### config.mk
export PLATFORM = asap7
export DESIGN_NAME = ws2812_rx
export DESIGN_NICKNAME = d
export VERILOG_FILES = /design/src/rtl/ws2812_rx.sv
export SDC_FILE = /design/constraint.sdc
export NUM_CORES = 1
export LEC_CHECK = 0
export ABC_AREA = 1
export BUFFER_PORTS_ARGS = -buffer_cell BUFx4_ASAP7_75t_R
export CAP_MARGIN = 20
export CORE_ASPECT_RATIO = 1.5
export CORE_MARGIN = 1.2
export CORE_UTILIZATION = 50
export CORNER = BC
export CTS_BUF_LIST = BUFx16f_ASAP7_75t_R
export DETAILED_ROUTE_END_ITERATION = 10
export PLACE_DENSITY_LB_ADDON = 0.05
export REMOVE_ABC_BUFFERS = 1
export SLEW_MARGIN = 15
export SYNTH_ARGS = -nofsm -noshare
export SYNTH_HDL_FRONTEND = slang
export SYNTH_SLANG_ARGS = --single-unit
### constraint.sdc
# times in ps, capacitances in fF
create_clock -name clk -period 410 [get_ports clk]
set_input_delay 20.5 -clock clk [delete_from_list [all_inputs] [get_ports clk]]
set_output_delay 20.5 -clock clk [all_outputs]
set_load 2 [all_outputs]
### src/rtl/ws2812_rx.sv
// WS2812/SK6812 800 kHz NRZ receiver: measures DI high widths, decodes GRB pixels MSB
// first, and closes the frame when the line stays low for the latch gap.
module ws2812_rx #(
  parameter int NUM_LEDS     = 8,
  parameter int SYSTEM_CLOCK = 50000000
) (
  input  logic                          clk,
  input  logic                          reset,
  input  logic                          DI,
  output logic                          pixel_valid,
  output logic [$clog2(NUM_LEDS)-1:0]   address,
  output logic [7:0]                    green_out,
  output logic [7:0]                    red_out,
  output logic [7:0]                    blue_out,
  output logic                          frame_done,
  output logic [$clog2(NUM_LEDS+1)-1:0] pixel_count,
  output logic                          in_frame,
  output logic                          error,
  output logic                          overflow
);

  localparam int CYCLE_COUNT  = SYSTEM_CLOCK / 800_000;
  localparam int THRESH       = 3 * CYCLE_COUNT / 8;
  localparam int MIN_HIGH     = CYCLE_COUNT / 8;
  localparam int MAX_HIGH     = 2 * CYCLE_COUNT;
  localparam int RESET_DETECT = SYSTEM_CLOCK / 25_000;
  localparam int AW = $clog2(NUM_LEDS);
  localparam int CW = $clog2(NUM_LEDS + 1);
  localparam int HW = $clog2(MAX_HIGH + 1);
  localparam int LW = $clog2(RESET_DETECT + 1);

  localparam logic [HW-1:0] THRESH_C = HW'(THRESH);
  localparam logic [HW-1:0] MIN_C    = HW'(MIN_HIGH);
  localparam logic [HW-1:0] MAX_C    = HW'(MAX_HIGH);
  localparam logic [LW-1:0] RD_C     = LW'(RESET_DETECT);
  localparam logic [LW-1:0] RD_M1_C  = LW'(RESET_DETECT - 1);
  localparam logic [CW-1:0] NUM_C    = CW'(NUM_LEDS);

  // SYNC: waiting for a full latch gap | IDLE: between frames
  // HIGH: measuring a high pulse       | LOW: measuring the gap after a bit
  typedef enum logic [1:0] {S_SYNC, S_IDLE, S_HIGH, S_LOW} state_t;

  state_t          state_q, state_d;
  logic [1:0]      sync_q;
  logic            di_d_q;
  logic [HW-1:0]   high_cnt_q, high_cnt_d;
  logic [LW-1:0]   low_cnt_q, low_cnt_d;
  logic [4:0]      bit_cnt_q, bit_cnt_d;
  logic [23:0]     shift_q, shift_d;
  logic [CW-1:0]   cnt_q, cnt_d;
  logic [AW-1:0]   address_q, address_d;
  logic [7:0]      green_q, green_d, red_q, red_d, blue_q, blue_d;
  logic            pv_q, pv_d, fd_q, fd_d, err_q, err_d;
  logic            in_frame_q, in_frame_d, ovf_q, ovf_d;

  logic            di_s, rise, fall, bit_val;
  logic [23:0]     full_pixel;

  assign di_s       = sync_q[1];
  assign rise       = di_s & ~di_d_q;
  assign fall       = ~di_s & di_d_q;
  assign bit_val    = (high_cnt_q >= THRESH_C);
  assign full_pixel = {shift_q[22:0], bit_val};

  always_comb begin
    state_d    = state_q;
    high_cnt_d = high_cnt_q;
    low_cnt_d  = low_cnt_q;
    bit_cnt_d  = bit_cnt_q;
    shift_d    = shift_q;
    cnt_d      = cnt_q;
    address_d  = address_q;
    green_d    = green_q;
    red_d      = red_q;
    blue_d     = blue_q;
    pv_d       = 1'b0;
    fd_d       = 1'b0;
    err_d      = 1'b0;
    in_frame_d = in_frame_q;
    ovf_d      = ovf_q;
    case (state_q)
      S_SYNC: begin
        if (di_s) begin
          low_cnt_d = '0;
        end else if (low_cnt_q == RD_M1_C) begin
          low_cnt_d = '0;
          state_d   = S_IDLE;
        end else begin
          low_cnt_d = low_cnt_q + LW'(1);
        end
      end
      S_IDLE: begin
        if (rise) begin
          state_d    = S_HIGH;
          high_cnt_d = HW'(1);
          bit_cnt_d  = '0;
          cnt_d      = '0;
          ovf_d      = 1'b0;
          in_frame_d = 1'b1;
        end
      end
      S_HIGH: begin
        if (fall) begin
          if (high_cnt_q < MIN_C) begin
            err_d      = 1'b1;
            in_frame_d = 1'b0;
            low_cnt_d  = '0;
            state_d    = S_SYNC;
          end else begin
            shift_d   = full_pixel;
            low_cnt_d = LW'(1);
            state_d   = S_LOW;
            if (bit_cnt_q == 5'd23) begin
              bit_cnt_d = '0;
              green_d   = full_pixel[23:16];
              red_d     = full_pixel[15:8];
              blue_d    = full_pixel[7:0];
              // Pixels beyond NUM_LEDS are still decoded but only flagged.
              if (cnt_q < NUM_C) begin
                pv_d      = 1'b1;
                address_d = cnt_q[AW-1:0];
                cnt_d     = cnt_q + CW'(1);
              end else begin
                ovf_d = 1'b1;
              end
            end else begin
              bit_cnt_d = bit_cnt_q + 5'd1;
            end
          end
        end else if (high_cnt_q == MAX_C) begin
          err_d      = 1'b1;
          in_frame_d = 1'b0;
          low_cnt_d  = '0;
          state_d    = S_SYNC;
        end else begin
          high_cnt_d = high_cnt_q + HW'(1);
        end
      end
      S_LOW: begin
        if (rise) begin
          high_cnt_d = HW'(1);
          state_d    = S_HIGH;
        end else if (low_cnt_q == RD_M1_C) begin
          fd_d       = 1'b1;
          err_d      = (bit_cnt_q != 5'd0);
          in_frame_d = 1'b0;
          state_d    = S_IDLE;
        end else if (low_cnt_q < RD_C) begin
          low_cnt_d = low_cnt_q + LW'(1);
        end
      end
      default: state_d = S_SYNC;
    endcase
  end

  always_ff @(posedge clk) begin
    if (reset) begin
      state_q    <= S_SYNC;
      sync_q     <= '0;
      di_d_q     <= 1'b0;
      high_cnt_q <= '0;
      low_cnt_q  <= '0;
      bit_cnt_q  <= '0;
      shift_q    <= '0;
      cnt_q      <= '0;
      address_q  <= '0;
      green_q    <= '0;
      red_q      <= '0;
      blue_q     <= '0;
      pv_q       <= 1'b0;
      fd_q       <= 1'b0;
      err_q      <= 1'b0;
      in_frame_q <= 1'b0;
      ovf_q      <= 1'b0;
    end else begin
      state_q    <= state_d;
      sync_q     <= {sync_q[0], DI};
      di_d_q     <= sync_q[1];
      high_cnt_q <= high_cnt_d;
      low_cnt_q  <= low_cnt_d;
      bit_cnt_q  <= bit_cnt_d;
      shift_q    <= shift_d;
      cnt_q      <= cnt_d;
      address_q  <= address_d;
      green_q    <= green_d;
      red_q      <= red_d;
      blue_q     <= blue_d;
      pv_q       <= pv_d;
      fd_q       <= fd_d;
      err_q      <= err_d;
      in_frame_q <= in_frame_d;
      ovf_q      <= ovf_d;
    end
  end

  assign pixel_valid = pv_q;
  assign address     = address_q;
  assign green_out   = green_q;
  assign red_out     = red_q;
  assign blue_out    = blue_q;
  assign frame_done  = fd_q;
  assign pixel_count = cnt_q;
  assign in_frame    = in_frame_q;
  assign error       = err_q;
  assign overflow    = ovf_q;

endmodule

==> results of run 1 <==
-- flip-flops by register name, indices dropped and copies added (netlist names) --
name and flops:
address 3, bit_cnt_q 5, blue_out 8, di_d_q 1, error 1, frame_done 1
green_out 8, high_cnt_q 7, in_frame 1, low_cnt_q 11, overflow 1, pixel_count 4
pixel_valid 1, red_out 8, shift_q 23, state_q 2, sync_q 2
-- what timing repair did --
action,4_1_cts,5_1_grt
hold buffers,1,0
hold endpoints to repair,1,0
resized for setup,0,0
-- critical path, stage by stage, from the launching register on --
cell      delay, ps
DFFHQNx1         64
NOR2x2           32
AND3x4           29
OA21x2           17
NAND2x2          38
INVx3            41
AOI21x1          15
-- report_power, final --
| part | internal, mW | switching [mW] |
|---|---|---|
| clock | 0.212 | 0.150 |
| combinational | 0.0756 | 0.160 |
| sequential | 0.347 | 0.0232 |
-- final cells by class --
| class | count | area, um2 | share of cell area (%) |
|---|---|---|---|
| Timing Repair Buffer | 41 | 4.13 | 5.65 |
| Clock inverter | 7 | 0.904 | 1.24 |
| Inverter | 81 | 3.75 | 5.13 |
| Tap cell | 100 | 2.92 | 4.00 |
| Sequential cell | 87 | 25.4 | 34.8 |
| Multi-Input combinational cell | 309 | 33.0 | 45.3 |
| Clock buffer | 9 | 2.89 | 3.96 |
-- per-stage QoR --
step / instance area, um2 / hold WS [ps] / worst slack [ps] / power [mW]
after floorplan: 62.2 / 15.2 / 111 / 0.588
after global placement: 69.1 / 33.5 / 152 / 0.614
after detailed placement: 69.1 / 33.7 / 148 / 0.616
after CTS: 73.0 / 11.4 / 145 / 0.974
after global routing: 73.0 / 11.3 / 133 / 0.993
final: 73.0 / 12.6 / 143 / 0.968
-- cells in the mapped netlist (7+ instances only) --
cell,instances
BUFx2,13
NAND2x1,42
INVx1,72
AND3x1,14
OA21x2,8
AO21x1,57
AND2x2,17
DFFHQNx1,87
NOR2x1,30
OAI21x1,16
AOI211x1,7
NAND3x1,17
AOI21x1,77
-- path summary, 6_finish.rpt --
kind / slack [ps] / from / to / cells past startpoint
worst min-delay path: 13 / DI / sync_q[0] / 3
worst max-delay path: 143 / state_q[1] / green_out[0] / 6
worst max register to register: 143 / state_q[1] / green_out[0] / 6
worst min register to register: 30 / sync_q[0] / sync_q[1] / 1
-- per-layer routing --
metal  share of wire [%]  track usage [%]
M5                   2.3             1.91
M2                    40             14.3
M4                   3.5             1.54
M7                     0                0
M6                     0                0
M3                    54             15.2
-- placed cells by master (no fill, tap or decap), drive strengths merged, types with 3 or more instances in the layout --
cell | synthesis | routed
AO21 | 57 | 57
DFFHQN | 87 | 87
NAND3 | 17 | 17
AOI21 | 77 | 77
OAI21 | 16 | 16
NAND2 | 45 | 45
XOR2 | 6 | 6
OA21 | 8 | 8
NOR2 | 33 | 33
INV | 81 | 87
BUF | 21 | 50
AOI211 | 7 | 7
OR4 | 3 | 3
AND3 | 15 | 15
AND2 | 17 | 17
-- logic make-up (layout without fill, tap and decap cells) --
logic type / Yosys count / count (layout) / share of synthesized area [%]
buf+inv: 102 / 138 / 8.71
flops: 87 / 87 / 39.7
simple gates: 136 / 136 / 21.6
compound gates: 167 / 167 / 28.5
xor+xnor: 6 / 6 / 1.50
==> run_results.csv, run 1 <==
group,metric,value,unit
critical_path,cp.required,435,ps
cells_and_area,fin_cells,634,
timing,clock_skew,4.16,ps
grt,grt_usage,6.85,%
cells_and_area,fin_nets,532,
routing,wl_m2,395,um
power_and_ir_drop,vdd_drop_max,4.26,mV
yosys,ys_seq_elements,87,
cts,cts_root_buffer,"BUFx16f",
timing,clock.fmax,3.75,GHz
routing,vias,3874,
yosys,yosys_warnings,1,
cells_and_area,areaGrowthSynthToFinish,14.1,%
yosys,ys_types,30,
timing,final.period_utilization,65.0,%
cells_and_area,diodes,0,
routing,avgViaCountPerCell,6.11,
cts,cts_setup_buffers,0,
yosys,synth_top_area_share,39.7,%
place,dp.cells,617,
yosys,synth_flop_cell,"DFFHQNx1",
floorplanning,fp.coreArea,124,um2
floorplanning,num_rows,50,
cts,clk_pin_slew,11,ps
power_and_ir_drop,power_leakage,44.6,nW
outcome,status,"finished clean",
timing,layout_min_cycle_time,267,ps
routing,drc,0,
worst_hold_path,hold_path_class,"in -> reg",
place,io_buffer_count,38,
floorplanning,start_util,51.6,%
critical_path,cp_max_fo,26,
routing,drtIter0Drc,54,
yosys,synth_top_area_cell,"DFFHQNx1",
yosys,seq_area_frac_synth,39.7,%
yosys,async_flop_share,0,%
routing,post_drt_wl_per_cell,1.57,um
grt,grt_pass1_vias,3855,
cts,insertion_delay,39,ps
routing,first_pass_iters,3,
routing,wl,993,um
grt,grt_pass1_wl,1720,um
cells_and_area,fill_cells,660,
grt,grt_max_degree,75,
cells_and_area,post-route-util,58.9,%
grt,grt_overflow_total,0,
yosys,avgSynthCellArea,0.128,um2
place,gp_congestion,0.517,
timing,rsz0062_at_grt,"false",
timing,tightest_slew,176,ps
power_and_ir_drop,power_density,13300,nW/um2
critical_path,startpoint_type,"register",
cts,cts_sinks,87,
timing,hold_violations,0,
cts,cts_buffers,9,
floorplanning,die_w,11.6,um
timing,setup_viol,0,
timing,maxSlewViolCount,0,
routing,wl_m3,538,um
yosys,synthesis.area,64.0,um2
cts,clockBufferDepth,2,
timing,slew_headroom,44.9,%
critical_path,critPathKind,"reg -> reg",
yosys,synthTopCellsByArea,"DFFHQNx1 (40%), AOI21x1 (14%), AO21x1 (7.8%)",
floorplanning,die_area,189,um2
cells_and_area,layout-drive-gt1-share,20.0,%
routing,detail-route-antenna-nets,0,
floorplanning,die_h,16.3,um
floorplanning,ios,39,
yosys,syn_inst,498,
timing,fin_setup_tns,0,ps
place,place.detailed.hpwl,721,um
cts,cts_htree_levels,3,
critical_path,endpoint_kind,"register",
routing,m4_wirelength,35,um
cts,cts_tree,"built",
job,cap_violations,0,
critical_path,crit_arrival,292,ps
Power figures use the tool's default switching activity.
==> run 2, diff against run 1 <==
Clock period 410 ps to 280 ps, I/O delays scaled along.
==> run 2 against run 1 <==
  * Sequential power increased by 46%
  * Combinational power increased by 55%
  * Via count increased by 3.9%
  * Clock-buffer cell count increased by 2
  * Routed wire length increased by 5.3%
  * First-iteration DRC count increased by 41%
  * Fmax increased by 8.3%
  * Core utilization increased by 0.60 points
  * Sequential share of layout area decreased by 0.35 points
  * Critical endpoint is now blue_out[7]
  * Non-clock buffer count increased by 5
  * Power increased by 54%
  * Clock skew decreased by 0.21 ps
  * Largest power group is now clock
==> run_results.csv, run 2 (synthesis results as in run 1) <==
group,metric,value,unit
outcome,status,"finished clean",
cts,cts_htree_levels,3,
cells_and_area,register_area,25.4,um2
timing,slew_headroom,71.6,%
routing,vias,4024,
timing,tightest_slew,90.9,ps
routing,drtIter0Drc,76,
cells_and_area,final_cell_mix,"DFFHQNx1 (87), AOI21x1 (77), INVx1 (72)",
job,cap_violations,0,
timing,clock.fmax,4.06,GHz
cts,cts_buffers,9,
cts,cts_setup_buffers,0,
power_and_ir_drop,power_density,20300,nW/um2
cells_and_area,final_common_cell,"DFFHQNx1",
routing,wl_m3,549,um
routing,avgViaCountPerCell,6.30,
timing,hold_violations,0,
cts,cts_sinks,87,
place,io_buffer_count,38,
place,gp_congestion,0.520,
critical_path,startpoint_type,"register",
routing,drc,0,
cells_and_area,fin_nets,537,
grt,grt_usage,7.19,%
cells_and_area,largest_register_ffs,23,
cts,insertion_delay,39,ps
cts,cts_tree,"built",
timing,holdWs,2.30,ps
routing,first_pass_iters,2,
power_and_ir_drop,power_leakage,45.7,nW
timing,rsz0062_at_grt,"false",
critical_path,cp.required,305,ps
power_and_ir_drop,vdd_drop_max,7.73,mV
cts,hold_buffers,1,
cells_and_area,layout-drive-gt1-share,20.8,%
timing,layout_min_cycle_time,246,ps
floorplanning,die_h,16.3,um
grt,grt_overflow_total,0,
critical_path,cp_max_fo,26,
routing,m4_wirelength,57,um
floorplanning,die_w,11.6,um
power_and_ir_drop,power,1.49,mW
cts,clockBufferDepth,2,
timing,final.period_utilization,87.9,%
floorplanning,num_rows,50,
cts,clk_pin_slew,11,ps
cells_and_area,multi_input_area,33.0,um2
routing,wl_m2,410,um
timing,setup_viol,0,
cells_and_area,areaGrowthSynthToFinish,15.2,%
floorplanning,ios,39,
worst_hold_path,hold_path_class,"in -> reg",
cells_and_area,post-route-util,59.5,%
cells_and_area,reg.largest.list,"shift_q x23, low_cnt_q x11",
place,place_ws,37.3,ps
cells_and_area,fill_cells,647,
cts,ctsResizeCount,0,
place,place.detailed.hpwl,768,um
timing,clock_skew,3.96,ps
critical_path,critPathKind,"reg -> reg",
floorplanning,die_area,189,um2
critical_path,crit_arrival,271,ps
routing,wl,1050,um
critical_path,endpoint_kind,"register",
grt,grt_pass1_wl,1810,um
routing,detail-route-antenna-nets,0,
cts,cts_root_buffer,"BUFx16f",
routing,post_drt_wl_per_cell,1.64,um
floorplanning,start_util,51.6,%
grt,grt_pass1_vias,4003,
cells_and_area,diodes,0,
cells_and_area,top_register,"shift_q",
grt,grt_max_degree,53,
timing,maxSlewViolCount,0,
timing,finalWorstSetupSlack,33.9,ps
floorplanning,fp.coreArea,124,um2
run 2: final cells by class:
type                    count  area share [%]
clock inverters             5           0.692
multi-input cells         309            44.8
well taps                 100            3.95
inverters                  81            5.08
flip-flops and latches     87            34.4
repair buffers             46            6.27
clock buffers              11            4.79
run 2: critical path, cell delays in order (launching register included):
cell and delay (ps):
DFFHQNx1 52, NOR2x1 22, AND3x1 21, NAND2x1 14, INVx3 12, NAND2x2 42
INVx3 40, AOI21x1 16
run 2: path summary, 6_finish.rpt:
path	start	to	slack, ps	cells past startpoint
worst max-delay path	bit_cnt_q[0]	blue_out[7]	34	7
worst min-delay path	reset	pixel_count[1]	2	2
worst max register to register	bit_cnt_q[0]	blue_out[7]	34	7
worst min register to register	sync_q[0]	sync_q[1]	34	1
run 2: power breakdown:
group          leakage (nW)  switching [mW]  internal, mW
sequential             14.3          0.0304         0.509
clock                  4.00           0.219         0.369
combinational          27.4           0.245         0.121
run 2: metal layers:
metal | up-vias | track usage, % | share of wire (%)
M2 | 2161 | 15.5 | 39
M7 | - | 0 | 0
M4 | 29 | 1.79 | 5.4
M3 | 146 | 15.3 | 52
M1 | 1688 | - | -
M5 | 0 | 2.21 | 2.8
M6 | 0 | 0 | 0
run 2: per-stage QoR:
step	std cells	TNS, ps	instance area, um2
finish	639	0	73.7
floorplan	477	-327	62.2
global route	639	0	73.7
detailed placement	622	0	69.6
CTS	639	0	73.7
global placement	622	0	69.6
==> run 3, diff against run 2 <==
Settings changed: CTS_BUF_LIST BUFx16f_ASAP7_75t_R to unset.
==> run 3 against run 2 <==
  * Register-to-register slack about the same
  * Flip-flop and latch count unchanged
  * Die area unchanged
  * Critical endpoint unchanged
  * Via count about the same
  * Largest power group is now registers
  * Combinational power about the same
  * Clock power decreased by 37%
  * Design area decreased by 2.1%
  * Non-clock buffer count increased by 3
  * Sequential power decreased by 1%
  * Clock skew decreased by 0.17 ps
==> run_results.csv, run 3 (synthesis results as in run 1) <==
group,metric,value,unit
critical_path,cp_max_fo,26,
cts,cts_htree_levels,3,
timing,holdWs,4.33,ps
routing,drc,0,
timing,fin_setup_tns,0,ps
timing,final.period_utilization,88.1,%
floorplanning,num_rows,50,
power_and_ir_drop,power,1.27,mW
cts,ctsResizeCount,0,
critical_path,crit_slowest_cell,"DFFHQNx1",
cells_and_area,layout-drive-gt1-share,21.2,%
critical_path,critPathMaxStageDelay,55,ps
floorplanning,die_w,11.6,um
cts,insertion_delay,49,ps
cells_and_area,areaGrowthSynthToFinish,12.9,%
routing,wl,1040,um
critical_path,crit_arrival,284,ps
cts,cts_setup_buffers,0,
grt,grt_usage,7.12,%
cells_and_area,fill_cells,652,
job,cap_violations,0,
timing,hold_violations,0,
critical_path,cp.required,318,ps
cts,cts_root_buffer,"BUFx4",
critical_path,startpoint_type,"register",
floorplanning,die_area,189,um2
place,dp.cells,622,
outcome,status,"finished clean",
cts,cts_sinks,87,
grt,grt_overflow_total,0,
critical_path,crit_buf_inv,2,
cts,clockBufferDepth,2,
power_and_ir_drop,power_density,17600,nW/um2
routing,drtIter0Drc,118,
power_and_ir_drop,vdd_drop_max,5.35,mV
cells_and_area,largest_register_ffs,23,
floorplanning,die_h,16.3,um
timing,layout_min_cycle_time,247,ps
cells_and_area,finalInstanceArea,72.2,um2
grt,grt_max_degree,53,
critical_path,critical_path.cell_chain,"NOR2x1 > AND3x1 > NAND2x1 > INVx3 > NAND2x2 > INVx3 > AOI21x1",
cells_and_area,fin_cells,642,
cells_and_area,top_register,"shift_q",
critical_path,endpoint_kind,"register",
power_and_ir_drop,power_leakage,43.8,nW
routing,detail-route-antenna-nets,0,
critical_path,cpLargestDelayFamily,"simple AND/OR/NAND/NOR gates",
cells_and_area,final_cell_mix,"DFFHQNx1 (87), AOI21x1 (77), INVx1 (72)",
cts,cts_tree,"built",
routing,post_drt_wl_per_cell,1.63,um
cells_and_area,register_area,25.4,um2
timing,rsz0062_at_grt,"false",
cells_and_area,multi_input_area,33.0,um2
cells_and_area,reg.largest.list,"shift_q x23, low_cnt_q x11",
cts,clk_pin_slew,22,ps
critical_path,critPathKind,"reg -> reg",
routing,first_pass_iters,2,
cts,hold_buffers,3,
place,place_area,69.6,um2
cells_and_area,final_common_cell,"DFFHQNx1",
cells_and_area,fin_nets,540,
timing,tightest_slew,90.4,ps
timing,maxSlewViolCount,0,
cts,cts_buffers,9,
place,gp_congestion,0.520,
floorplanning,start_util,51.6,%
worst_hold_path,hold_path_class,"in -> reg",
grt,grt_pass1_wl,1800,um
place,place.detailed.hpwl,768,um
routing,vias,4023,
cells_and_area,diodes,0,
floorplanning,fp.coreArea,124,um2
timing,clock.fmax,4.06,GHz
timing,clock_skew,3.79,ps
timing,slew_headroom,71.7,%
timing,setup_viol,0,
routing,avgViaCountPerCell,6.27,
floorplanning,ios,39,
critical_path,path_common_cell,"INVx3",
grt,grt_pass1_vias,3988,
place,io_buffer_count,38,
run 3: cell count changes in the layout (fill, tap and decap cells not counted), sizes merged:
cell / change
BUF: +3
run 3: layer usage:
| metal | routed length [um] | global-route usage, % |
|---|---|---|
| M2 | 415 | 15.5 |
| M3 | 552 | 15.2 |
| M4 | 50 | 1.77 |
| M5 | 26 | 2.02 |
| M6 | 0 | 0 |
| M7 | 0 | 0 |
run 3: power by group:
group | switching (mW) | total (mW) | internal, mW | leakage [nW]
Clock | 0.185 | 0.371 | 0.186 | 2.01
Combinational | 0.245 | 0.367 | 0.122 | 27.5
Sequential | 0.0303 | 0.533 | 0.502 | 14.3
Total | 0.460 | 1.27 | 0.810 | 43.8
run 3: final cells by class:
| type | instances | area share [%] |
|---|---|---|
| multi-input cells | 309 | 45.8 |
| well taps | 100 | 4.04 |
| inverters | 81 | 5.19 |
| clock inverters | 5 | 0.707 |
| flip-flops and latches | 87 | 35.1 |
| clock buffers | 11 | 2.48 |
| repair buffers | 49 | 6.70 |
run 3: per-stage QoR:
step                setup slack, ps  util (%)
finish                         33.4      58.3
global route                   24.5      58.3
CTS                            37.6      58.2
detailed placement             37.3      56.2
global placement               42.2      56.2
floorplan                     -18.8         -
run 3: worst register-to-register path, stage delays in order, from the launching register on:
cell and delay (ps):
DFFHQNx1 55, NOR2x1 22, AND3x1 21, NAND2x1 14, INVx3 12, NAND2x2 42, INVx3 48, AOI21x1 22
run 3: worst paths after layout:
check	slack, ps	cells after the start	endpoint	start
worst min register to register	34	1	sync_q[1]	sync_q[0]
worst min-delay path	4	4	sync_q[0]	DI
worst max register to register	33	7	blue_out[7]	bit_cnt_q[0]
worst max-delay path	33	7	blue_out[7]	bit_cnt_q[0]
